$ cat src/rtl/arith_op_ctrl.sv
// arith_op_ctrl -- multi-cycle unsigned arithmetic controller.
//
// This block accepts one request when i_valid and o_ready are both high. It
// computes add, sub, mul, div, mod or pow on the 8-bit operands and then
// reports a zero-extended 32-bit result with a one-cycle o_done pulse.
//   i_clk, i_rst_n   clock; asynchronous active-low reset
//   i_valid/o_ready  request handshake (o_ready high only in IDLE)
//   i_op             0 add, 1 sub, 2 mul, 3 div, 4 mod, 5 pow, 6/7 illegal
//   i_a, i_b         unsigned operands
//   o_result, o_err  result and error flag, held until the next completion
//   o_done           one-cycle completion pulse
//   o_busy           high whenever the controller is not IDLE
//
// Optional macro ARITH_OP_POW_EN compiles in the pow datapath. When it is
// undefined, opcode 5 is treated as illegal.
module arith_op_ctrl (
    input  logic        i_clk,
    input  logic        i_rst_n,
    input  logic        i_valid,
    output logic        o_ready,
    input  logic [2:0]  i_op,
    input  logic [7:0]  i_a,
    input  logic [7:0]  i_b,
    output logic [31:0] o_result,
    output logic        o_done,
    output logic        o_err,
    output logic        o_busy
);

    localparam logic [2:0] OP_ADD = 3'd0;
    localparam logic [2:0] OP_SUB = 3'd1;
    localparam logic [2:0] OP_MUL = 3'd2;
    localparam logic [2:0] OP_DIV = 3'd3;
    localparam logic [2:0] OP_MOD = 3'd4;
`ifdef ARITH_OP_POW_EN
    localparam logic [2:0] OP_POW = 3'd5;
`endif

    typedef enum logic [1:0] {IDLE, CALC, DONE} state_t;

    state_t      state, state_nxt;
    logic        accept;
    logic        last;
    logic [2:0]  op_q;
    logic [7:0]  a_q, b_q;
    logic [7:0]  cnt_q, cnt_init;      // remaining CALC cycles minus one
    logic [7:0]  div_rem_q, div_quo_q;
    logic [8:0]  div_shift;
    logic        div_ge;
    logic [7:0]  div_rem_nxt, div_quo_nxt;
    logic [15:0] prod;
    logic [31:0] res_nxt;
    logic        err_nxt;
`ifdef ARITH_OP_POW_EN
    logic [31:0] pow_acc_q, pow_acc_nxt;
`endif

    assign last = (cnt_q == 8'd0);

    // State register
    always_ff @(posedge i_clk or negedge i_rst_n) begin
        if (!i_rst_n) state <= IDLE;
        else          state <= state_nxt;
    end

    // Next state and handshake outputs
    always_comb begin
        state_nxt = state;
        o_ready   = 1'b0;
        o_busy    = 1'b1;
        o_done    = 1'b0;
        accept    = 1'b0;
        case (state)
            IDLE: begin
                o_ready = 1'b1;
                o_busy  = 1'b0;
                if (i_valid) begin
                    accept    = 1'b1;
                    state_nxt = CALC;
                end
            end
            CALC: if (last) state_nxt = DONE;
            DONE: begin
                o_done    = 1'b1;
                state_nxt = IDLE;
            end
            default: state_nxt = IDLE;
        endcase
    end

    // Iteration count chosen at accept time. Divide-by-zero and
    // single-cycle ops finish on the first CALC edge.
    always_comb begin
        cnt_init = 8'd0;
        case (i_op)
            OP_DIV, OP_MOD: cnt_init = (i_b == 8'd0) ? 8'd0 : 8'd7;
`ifdef ARITH_OP_POW_EN
            OP_POW:         cnt_init = (i_b == 8'd0) ? 8'd0 : i_b - 8'd1;
`endif
            default:        cnt_init = 8'd0;
        endcase
    end

    // One restoring-division step per CALC cycle. The quotient register
    // starts as the dividend and shifts quotient bits in from the right.
    always_comb begin
        div_shift   = {div_rem_q, div_quo_q[7]};
        div_ge      = (div_shift >= {1'b0, b_q});
        div_rem_nxt = div_ge ? 8'(div_shift - {1'b0, b_q}) : div_shift[7:0];
        div_quo_nxt = {div_quo_q[6:0], div_ge};
        prod        = {8'd0, a_q} * {8'd0, b_q};
`ifdef ARITH_OP_POW_EN
        pow_acc_nxt = pow_acc_q * {24'd0, a_q};
`endif
    end

    // Final result, evaluated on the last CALC cycle
    always_comb begin
        res_nxt = 32'd0;
        err_nxt = 1'b0;
        case (op_q)
            OP_ADD: res_nxt = {23'd0, {1'b0, a_q} + {1'b0, b_q}};
            OP_SUB: res_nxt = {24'd0, a_q - b_q};
            OP_MUL: res_nxt = {16'd0, prod};
            OP_DIV: begin
                if (b_q == 8'd0) err_nxt = 1'b1;
                else             res_nxt = {24'd0, div_quo_nxt};
            end
            OP_MOD: begin
                if (b_q == 8'd0) err_nxt = 1'b1;
                else             res_nxt = {24'd0, div_rem_nxt};
            end
`ifdef ARITH_OP_POW_EN
            OP_POW: res_nxt = (b_q == 8'd0) ? 32'd1 : pow_acc_nxt;
`endif
            default: err_nxt = 1'b1;
        endcase
    end

    // Operand latch, iteration state and result register
    always_ff @(posedge i_clk or negedge i_rst_n) begin
        if (!i_rst_n) begin
            op_q      <= 3'd0;
            a_q       <= 8'd0;
            b_q       <= 8'd0;
            cnt_q     <= 8'd0;
            div_rem_q <= 8'd0;
            div_quo_q <= 8'd0;
`ifdef ARITH_OP_POW_EN
            pow_acc_q <= 32'd0;
`endif
            o_result  <= 32'd0;
            o_err     <= 1'b0;
        end else if (accept) begin
            op_q      <= i_op;
            a_q       <= i_a;
            b_q       <= i_b;
            cnt_q     <= cnt_init;
            div_rem_q <= 8'd0;
            div_quo_q <= i_a;
`ifdef ARITH_OP_POW_EN
            pow_acc_q <= 32'd1;
`endif
        end else if (state == CALC) begin
            div_rem_q <= div_rem_nxt;
            div_quo_q <= div_quo_nxt;
`ifdef ARITH_OP_POW_EN
            pow_acc_q <= pow_acc_nxt;
`endif
            if (last) begin
                o_result <= res_nxt;
                o_err    <= err_nxt;
            end else begin
                cnt_q <= cnt_q - 8'd1;
            end
        end
    end

endmodule

$ cat config.mk
export PLATFORM = asap7
export DESIGN_NAME = arith_op_ctrl
export DESIGN_NICKNAME = d
export VERILOG_FILES = /design/src/rtl/arith_op_ctrl.sv
export SDC_FILE = /design/constraint.sdc
export NUM_CORES = 1
export LEC_CHECK = 0
export BUFFER_PORTS_ARGS = -buffer_cell BUFx2_ASAP7_75t_R
export CAP_MARGIN = 20
export CORE_MARGIN = 1.5
export CORE_UTILIZATION = 30
export CORNER = BC
export CTS_CLUSTER_DIAMETER = 15
export CTS_CLUSTER_SIZE = 40
export DETAILED_ROUTE_END_ITERATION = 8
export PLACE_DENSITY = 0.5
export SETUP_SLACK_MARGIN = 50.0
export SYNTH_ARGS = -nofsm -noshare
export SYNTH_HDL_FRONTEND = slang
export SYNTH_SLANG_ARGS = --single-unit
$ cat constraint.sdc
# times in ps, capacitances in fF
create_clock -name i_clk -period 670 [get_ports i_clk]
set_clock_uncertainty 15 [all_clocks]
set_input_delay 134 -clock i_clk [delete_from_list [all_inputs] [get_ports i_clk]]
set_output_delay 134 -clock i_clk [all_outputs]
set_load 2 [all_outputs]
==> results of run 1 <==
## flip-flops by register name, summed over array words and instances (netlist names)
signal / cells
a_q: 8
op_q: 3
cnt_q: 8
state: 2
div_quo_q: 8
b_q: 8
o_result: 16
div_rem_q: 8
o_err: 1
## cell type report
type                    instances  area share [%]
multi-input cells             474            58.4
clock inverters                 5           0.417
tie cells                      78            3.49
flip-flops and latches         62            24.0
repair buffers                 45            3.41
inverters                     118            5.32
well taps                     126            3.76
clock buffers                  11            1.19
## stage by stage
step	setup slack [ps]	util (%)	area, µm²	hold slack [ps]
floorplan	169	-	93.6	21.9
global placement	139	32.7	96.2	23.8
detailed placement	138	32.7	96.2	23.9
CTS	135	33.3	97.8	24.1
global route	114	33.3	97.8	25.0
finish	136	33.3	97.8	24.3
## worst max-delay path by stage
stage	to	start	cells after the start
final	o_result[13]	b_q[2]	17
after global routing	o_result[13]	a_q[4]	16
after CTS	o_result[13]	a_q[4]	16
after detailed placement	o_result[13]	a_q[4]	16
after global placement	o_result[13]	b_q[2]	17
after floorplan	o_result[13]	a_q[1]	18
## worst max-delay path, cell delays in order, from the launching register on
cell and delay (ps):
DFFASRHQNx1 83, OR4x1 39, INVx1 12, FAx1 41
XNOR2x2 31, FAx1 45, FAx1 30, FAx1 27
INVx1 15, FAx1 22, MAJx2 26, MAJx2 22
MAJx2 21, MAJx2 22, AO21x1 18, MAJx2 22
XOR2x1 17, AO22x2 18
## per-layer routing
layer  track usage, %  up-vias  share of wire, %
M7                  0        -                 0
M6                  0        0                 0
M5              0.919        0               1.5
M4               1.80       35               7.6
M3               11.9      315                47
M2               15.3     3675                44
M1                  -     2272                 -
## cell usage in the layout, fill, tap and decap left out, drive strengths merged, types with 19 or more instances in the layout
cell type	Yosys	routed
NOR2	70	70
FA	46	46
XNOR2	43	43
DFFASRHQN	62	62
MAJ	23	23
NAND2	24	24
TIEHI	1	62
AO21	43	43
INV	118	123
XOR2	22	22
OR2	19	19
OA21	19	19
AND2	37	37
BUF	54	56
## synth_stat cells (9+ instances only)
cell type,n,share of area (%)
OA21x2,19,2.1
OR4x1,11,1.2
XOR2x2,19,3.4
NOR2x1,68,6.6
BUFx2,46,3.7
AND2x2,37,3.6
OAI21x1,11,1.4
AND3x1,14,1.4
FAx1,46,10
MAJx2,23,3.3
NAND2x1,24,2.3
OR2x2,19,1.8
AND4x1,9,1.0
AO21x1,43,4.2
OR3x1,18,1.7
OA211x2,10,1.3
INVx1,115,5.6
AO221x1,12,1.9
DFFASRHQNx1,62,26
XNOR2x2,38,6.8
## cell families after synthesis
group / synth area share, %
flip-flops: 26.0
other: 0.0969
adder cells (fa/ha/maj): 13.8
buffers and inverters: 10.6
XOR/XNOR: 11.7
AO/OA/AOI/OAI: 17.2
AND/OR/NAND/NOR: 20.6
==> metrics.md, run 1 <==
| Metric | Value |
|---|---|
| Status | `finished clean` |
| Final min period | `534 ps` |
| Pin count of the biggest net entering global routing | `63` |
| Final Hold Fails | `0` |
| # Post-CTS Setup Buffers | `0` |
| Worst rel slew slack | `roughly 30%` |
| Via count | `6,297` |
| Vias in the first global route | `between 5,000 and 6,000` |
| R2R depth | `17` |
| Resized cells post-CTS | `0` |
| Core Area | `~290 µm²` |
| R2R Setup Slk | `about 140 ps` |
| Max cap viols | `0` |
| Fmax | `between 1.5 and 2 GHz` |
| Worst-path maximum fanout | `12` |
| GR Overflow Total | `0` |
| First-pass GRT wire length | `between 3000 and 4000 µm` |
| Hold path cells | `1` |
| ANT cells | `0` |
| Hold Path Class | `flip-flop to flip-flop` |
| Final setup viols | `0` |
| CTS Hold Bufs | `0` |
| Syn-to-layout area delta | `8.39%` |
| CTS clk-pin slew, worst paths | `19 ps` |
| Top-Level Pins | `just under 60` |
| CTS tree | `built` |
| Nets | `856` |
| M2 WL | `903 µm` |
| CTS sink cnt | `62` |
| Routed M4 length | `158 µm` |
| Post-synth cell types | `43` |
| Fillers | `1,461` |
| Post-synthesis average cell area | `roughly 0.13 µm²` |
| Final WL | `about 2100 µm` |
| Cell count after placement | `903` |
| Sequential area share after synthesis | `26.0%` |
| Data arrival time of the critical path | `between 500 and 600 ps` |
| DIE AREA | `414 µm²` |
| Transition time of the tightest slew-check pin | `224 ps` |
| Dpl hpwl | `about 1600 µm` |
| Ys flop type | `DFFASRHQNx1` |
| Total track usage | `6.13%` |
| Reg2reg start | `b_q[2]` |
| Gp weighted congestion | `0.556` |
| Initial DRC count | `205` |
| Setup repair after global routing missed its margin | `no` |
| Final Non-Filler Cells | `around 920` |
| Worst skew pair latency | `48 ps` |
| M3 wire len | `976 µm` |
| Post-Synthesis Cells | `710` |
| TritonRoute pass-1 iters | `5` |
| # rows | `between 60 and 70` |
| Crit Path Category | `flip-flop to flip-flop` |
| Antenna-violating nets left | `0` |
| H-tree Lvls | `3` |
| Area of the multi-input gates | `57.1 µm²` |
| Register bit total from synthesis | `62` |
| Period Utilization, post-route | `79.7%` |
| Die height | `20.3 µm` |
| Longest Clk Path Bufs | `2` |
| Die width | `20.3 µm` |
| Synth Warn # | `1` |
| Critical Path Start Type | `flip-flop` |
| Hold Startpoint | `o_result[12]` |
| Share of cells above drive strength 1 | `between 30% and 40%` |
| Residual DRC count | `0` |
| Hold endpoint | `o_result[12]` |
| Post-DR wirelength/cell | `between 2 and 2.5 µm` |
| Total CTS buffers | `9` |
| Worst EP required | `about 700 ps` |
| Root Buffer | `BUFx4` |
| Vias per std cell | `between 6 and 7` |
| Initial core utilization | `30.7%` |
| Final TNS setup | `0 ps` |
| Fin. max-slew vios | `0` |
| Buffers on Ports | `41` |
| Worst reg2reg path endpoint | `o_result[13]` |
| Critical path endpoint category | `flip-flop` |
| Cell Area, Synth | `90.2 µm²` |
| Asr flop ratio synth | `100%` |
| Reg area | `23.5 µm²` |
Power of run 1 is not shown: default switching activity piles up to over one toggle a cycle in this logic, so the estimate is an artifact.
==> inputs of run 2 (changes only) <==
==> constraint.sdc (replaced) <==
# times in ps, capacitances in fF
create_clock -name i_clk -period 500 [get_ports i_clk]
set_clock_uncertainty 15 [all_clocks]
set_input_delay 100 -clock i_clk [delete_from_list [all_inputs] [get_ports i_clk]]
set_output_delay 100 -clock i_clk [all_outputs]
set_load 2 [all_outputs]
==> metrics.md, run 2 (synthesis results as in run 1) <==
| Metric | Value |
|---|---|
| Status | `finished clean` |
| Period Utilization, post-route | `95.3% (+16 points)` |
| Final Hold Fails | `0 (unchanged)` |
| CTS sink cnt | `62 (unchanged)` |
| Worst EP required | `519 ps (-180 ps)` |
| Fillers | `1,523 (+4.2%)` |
| Worst rel slew slack | `26.7% (-3.4 points)` |
| Transition time of the tightest slew-check pin | `234 ps (+10.9 ps)` |
| Worst-path maximum fanout | `3 (-9)` |
| Worst skew pair latency | `47 ps (about the same)` |
| Dpl hpwl | `1700 µm (+5.9%)` |
| Die height | `20.3 µm (unchanged)` |
| Fmax | `2.10 GHz (+12%)` |
| Final WL | `2190 µm (+6.0%)` |
| Max cap viols | `0 (unchanged)` |
| Max reg flops | `16 (unchanged)` |
| Share of cells above drive strength 1 | `37.3% (+6.3 points)` |
| Final min period | `477 ps (-57.4 ps)` |
| M2 WL | `941 µm (+4.2%)` |
| Critical Path Start Type | `flip-flop` |
| DIE AREA | `414 µm² (unchanged)` |
| CTS Hold Bufs | `0 (unchanged)` |
| Crit Path Category | `flip-flop to flip-flop` |
| Vias per std cell | `6.71 (-2.1%)` |
| Data arrival time of the critical path | `495 ps (-68 ps)` |
| Initial core utilization | `30.7% (unchanged)` |
| Syn-to-layout area delta | `16.6%` |
| Residual DRC count | `0 (unchanged)` |
| Most common cell after layout, fill and taps aside | `INVx1` |
| Buffers on Ports | `41 (unchanged)` |
| Pin count of the biggest net entering global routing | `63 (unchanged)` |
| Via count | `6,646 (+5.5%)` |
| Final TNS setup | `0 ps (unchanged)` |
| Longest Clk Path Bufs | `2 (unchanged)` |
| Root Buffer | `BUFx4` |
| Final setup viols | `0 (unchanged)` |
| CTS clk-pin slew, worst paths | `17 ps (-2 ps)` |
| Critical path endpoint category | `flip-flop` |
| Vias in the first global route | `5,944 (+2.9%)` |
| Antenna-violating nets left | `0 (unchanged)` |
| Setup repair after global routing missed its margin | `yes` |
| CTS tree | `built` |
| Gp weighted congestion | `0.558 (+0.40%)` |
| GR Overflow Total | `0 (unchanged)` |
| Largest Register | `o_result` |
| # rows | `63 (unchanged)` |
| Commonest non-fill, non-tap cells in the layout | `115 x INVx1, 66 x BUFx3, 63 x NOR2x1, 62 x DFFASRHQNx1, 62 x TIEHIx1` |
| Initial DRC count | `145 (-29%)` |
| Hold Path Class | `flip-flop to flip-flop` |
| Die width | `20.3 µm (unchanged)` |
| Total track usage | `6.43% (+0.29 points)` |
| First-pass GRT wire length | `3320 µm (+3.4%)` |
| Fin. max-slew vios | `0 (unchanged)` |
| Core Area | `294 µm² (unchanged)` |
| H-tree Lvls | `3 (unchanged)` |
| Routed M4 length | `151 µm (-4.4%)` |
| Total CTS buffers | `9 (unchanged)` |
| Nets | `930 (+8.6%)` |
| TritonRoute pass-1 iters | `4 (-1)` |
| M3 wire len | `1060 µm (+9.0%)` |
| ANT cells | `0 (unchanged)` |
| Top-Level Pins | `58 (unchanged)` |
| Post-DR wirelength/cell | `2.21 µm (-1.7%)` |
run 2: cell count changes in the layout (fill, tap and decap cells not counted), sizes merged:
| cell | previous run | this run |
|---|---|---|
| BUF | 56 | 130 |
| INV | 123 | 121 |
run 2: worst max-delay path: stages (launching register included):
cell and delay [ps]:
DFFASRHQNx1 49, BUFx3 20, OR2x2 19, FAx1 24
FAx1 50, XOR2x2 35, FAx1 31, INVx1 13
FAx1 22, INVx1 14, FAx1 22, MAJx2 23
MAJx2 19, MAJx2 18, MAJx2 18, AO21x1 17
MAJx2 20, XOR2x1 15, AO22x2 16
run 2: timing repair:
item,CTS,global route
pin swaps,23,26
setup buffers,30,13
gates resized for setup,9,5
endpoints found under the setup margin,7,8
run 2: cell type report:
cell class	instances	area (µm²)	area share [%]
timing repair buffer	119	10.5	9.99
tie	78	3.41	3.24
clock buffer	11	1.27	1.21
inverter	118	5.21	4.95
tap	126	3.67	3.49
multi-input combinational	474	57.4	54.5
clock inverter	3	0.248	0.236
sequential	62	23.5	22.3
run 2: worst paths after layout:
kind                              start      endpoint  slack [ps]  depth (start not counted)
max reg2reg                      a_q[1]  o_result[13]          23                         18
min                        o_result[12]  o_result[12]          24                          1
min reg2reg                o_result[12]  o_result[12]          24                          1
min in group asynchronous       i_rst_n      cnt_q[7]          82                          1
max                              a_q[1]  o_result[13]          23                         18
max in group asynchronous       i_rst_n        b_q[2]         342                          1
run 2: through the flow:
stage / std cells / util (%) / hold WS [ps] / setup WS (ps) / instance area, µm²
floorplan: 786 / - / 21.9 / 10.2 / 93.9
global placement: 934 / 33.8 / 23.3 / 7.96 / 99.3
detailed placement: 934 / 33.8 / 23.4 / 5.02 / 99.3
CTS: 978 / 35.3 / 23.6 / 19.0 / 104
global route: 991 / 35.8 / 24.4 / 6.07 / 105
finish: 991 / 35.8 / 23.6 / 23.4 / 105
run 2: layer usage:
layer  track usage (%)  part of all wire (%)  up-vias
M7                   0                     0        -
M6                   0                     0        0
M5                1.12                   1.6        0
M4                1.56                   6.9       34
M3                12.7                    49      323
M2                15.9                    43     3880
M1                   -                     -     2409
Power of run 2 is left out for the same reason.
==> inputs of run 3 (changes only) <==
==> constraint.sdc (replaced) <==
# times in ps, capacitances in fF
create_clock -name i_clk -period 570 [get_ports i_clk]
set_clock_uncertainty 15 [all_clocks]
set_input_delay 114 -clock i_clk [delete_from_list [all_inputs] [get_ports i_clk]]
set_output_delay 114 -clock i_clk [all_outputs]
set_load 2 [all_outputs]
==> metrics.md, run 3 (synthesis results as in run 1) <==
| Metric | Value |
|---|---|
| Status | `finished clean` |
| Residual DRC count | `0 (unchanged)` |
| Gp weighted congestion | `0.562 (+0.68%)` |
| Slowest-stage cell, CP | `DFFASRHQNx1` |
| CP Cell Sequence | `INVx2 > OA211x2 > NOR2x1 > XOR2x2 > FAx1 > INVx1 > FAx1 > INVx1 > FAx1 > MAJx2 > MAJx2 > MAJx2 > MAJx2 > AO21x1 > MAJx2 > XOR2x1 > AO22x2` |
| Critical path endpoint category | `flip-flop` |
| Max cap viols | `0 (unchanged)` |
| Most frequent CP cell | `MAJx2` |
| Post-DR wirelength/cell | `2.25 µm (+1.5%)` |
| Final WL | `2130 µm (-2.7%)` |
| Max reg flops | `16 (unchanged)` |
| Commonest non-fill, non-tap cells in the layout | `115 x INVx1, 68 x NOR2x1, 62 x DFFASRHQNx1, 62 x TIEHIx1, 46 x FAx1` |
| Via count | `6,462 (-2.8%)` |
| Share of cells above drive strength 1 | `33.6% (-3.7 points)` |
| Initial DRC count | `124 (-14%)` |
| Resized cells post-CTS | `0 (-9)` |
| CTS sink cnt | `62 (unchanged)` |
| Final TNS setup | `0 ps (unchanged)` |
| Worst EP required | `599 ps (+81 ps)` |
| GR Overflow Total | `0 (unchanged)` |
| Period Utilization, post-route | `88.1% (-7.2 points)` |
| Initial core utilization | `30.7% (unchanged)` |
| Top-Level Pins | `58 (unchanged)` |
| Nets | `887 (-4.6%)` |
| Critical Path Start Type | `flip-flop` |
| Core Area | `294 µm² (unchanged)` |
| Final Non-Filler Cells | `950 (-4.1%)` |
| Hold Path Class | `flip-flop to flip-flop` |
| Post-route cell area | `101 µm² (-4.1%)` |
| Final setup viols | `0 (unchanged)` |
| Largest Register | `o_result` |
| Cell count after placement | `917 (-1.8%)` |
| # rows | `63 (unchanged)` |
| Most common cell after layout, fill and taps aside | `INVx1` |
| Vias per std cell | `6.80 (+1.4%)` |
| ANT cells | `0 (unchanged)` |
| Root Buffer | `BUFx4` |
| Worst-path maximum fanout | `10 (+7)` |
| Syn-to-layout area delta | `11.8%` |
| Setup repair after global routing missed its margin | `yes` |
| Die width | `20.3 µm (unchanged)` |
| Dpl cell area | `97.6 µm² (-1.8%)` |
| CTS Hold Bufs | `0 (unchanged)` |
| Final core occ | `34.3% (-1.5 points)` |
| Total track usage | `6.33% (-0.091 points)` |
| # Post-CTS Setup Buffers | `0 (-100%)` |
| H-tree Lvls | `3 (unchanged)` |
| Buf+Inv Stages, Crit Path | `3 (unchanged)` |
| Critical path's top delay family | `adder cells` |
| Data arrival time of the critical path | `532 ps (+37 ps)` |
| Longest Clk Path Bufs | `2 (unchanged)` |
| Crit Path Category | `flip-flop to flip-flop` |
| Dpl hpwl | `1690 µm (-0.69%)` |
| Worst rel slew slack | `11.7% (-15 points)` |
| TritonRoute pass-1 iters | `4 (unchanged)` |
| Die height | `20.3 µm (unchanged)` |
| Vias in the first global route | `5,928 (-0.27%)` |
| Final Hold Fails | `0 (unchanged)` |
| CTS clk-pin slew, worst paths | `18 ps (+2 ps)` |
| Fmax | `1.99 GHz (-5.1%)` |
| Fin. max-slew vios | `0 (unchanged)` |
| Worst skew pair latency | `49 ps (about the same)` |
| Pin count of the biggest net entering global routing | `63 (unchanged)` |
| Largest stage delay on the critical path | `73 ps (+22 ps)` |
| Antenna-violating nets left | `0 (unchanged)` |
| Final min period | `502 ps (+25.8 ps)` |
| Transition time of the tightest slew-check pin | `282 ps (+48.0 ps)` |
| DIE AREA | `414 µm² (unchanged)` |
| Total CTS buffers | `9 (unchanged)` |
| CTS tree | `built` |
| First-pass GRT wire length | `3280 µm (-1.1%)` |
| Buffers on Ports | `41 (unchanged)` |
run 3: area by class of cell:
type	instances	area (µm²)
clock buffers	11	1.17
clock inverters	5	0.408
fillers	1513	193
inverters	118	5.21
multi-input cells	474	57.1
flip-flops and latches	62	23.5
well taps	126	3.67
tie cells	78	3.41
repair buffers	76	6.46
run 3: metrics by stage:
step	setup WS (ps)	hold slack, ps
after detailed placement	55.8	24.3
final	67.6	24.0
after CTS	52.0	24.5
after global placement	56.6	24.0
after global routing	47.6	25.9
after floorplan	69.3	21.9
run 3: final timing paths:
check / start / to / slack, ps / cells after the start
setup / recovery: b_q[5] / o_result[13] / 68 / 17
hold / removal: o_result[12] / o_result[12] / 24 / 1
setup reg to reg: b_q[5] / o_result[13] / 68 / 17
hold reg to reg: o_result[12] / o_result[12] / 24 / 1
max in group asynchronous: i_rst_n / o_result[14] / 389 / 1
min in group asynchronous: i_rst_n / cnt_q[1] / 72 / 1
run 3: layer usage:
metal  routed length [µm]  GRT usage [%]  vias to the layer above  part of all wire (%)
M1                      -              -                     2332                     -
M2                    923           15.7                     3799                    43
M3                   1030           12.4                      297                    48
M4                    146           1.61                       34                   6.8
M5                     33           1.03                        0                   1.5
M6                      0              0                        0                     0
M7                      0              0                        -                     0
Power of run 3 is left out for the same reason.
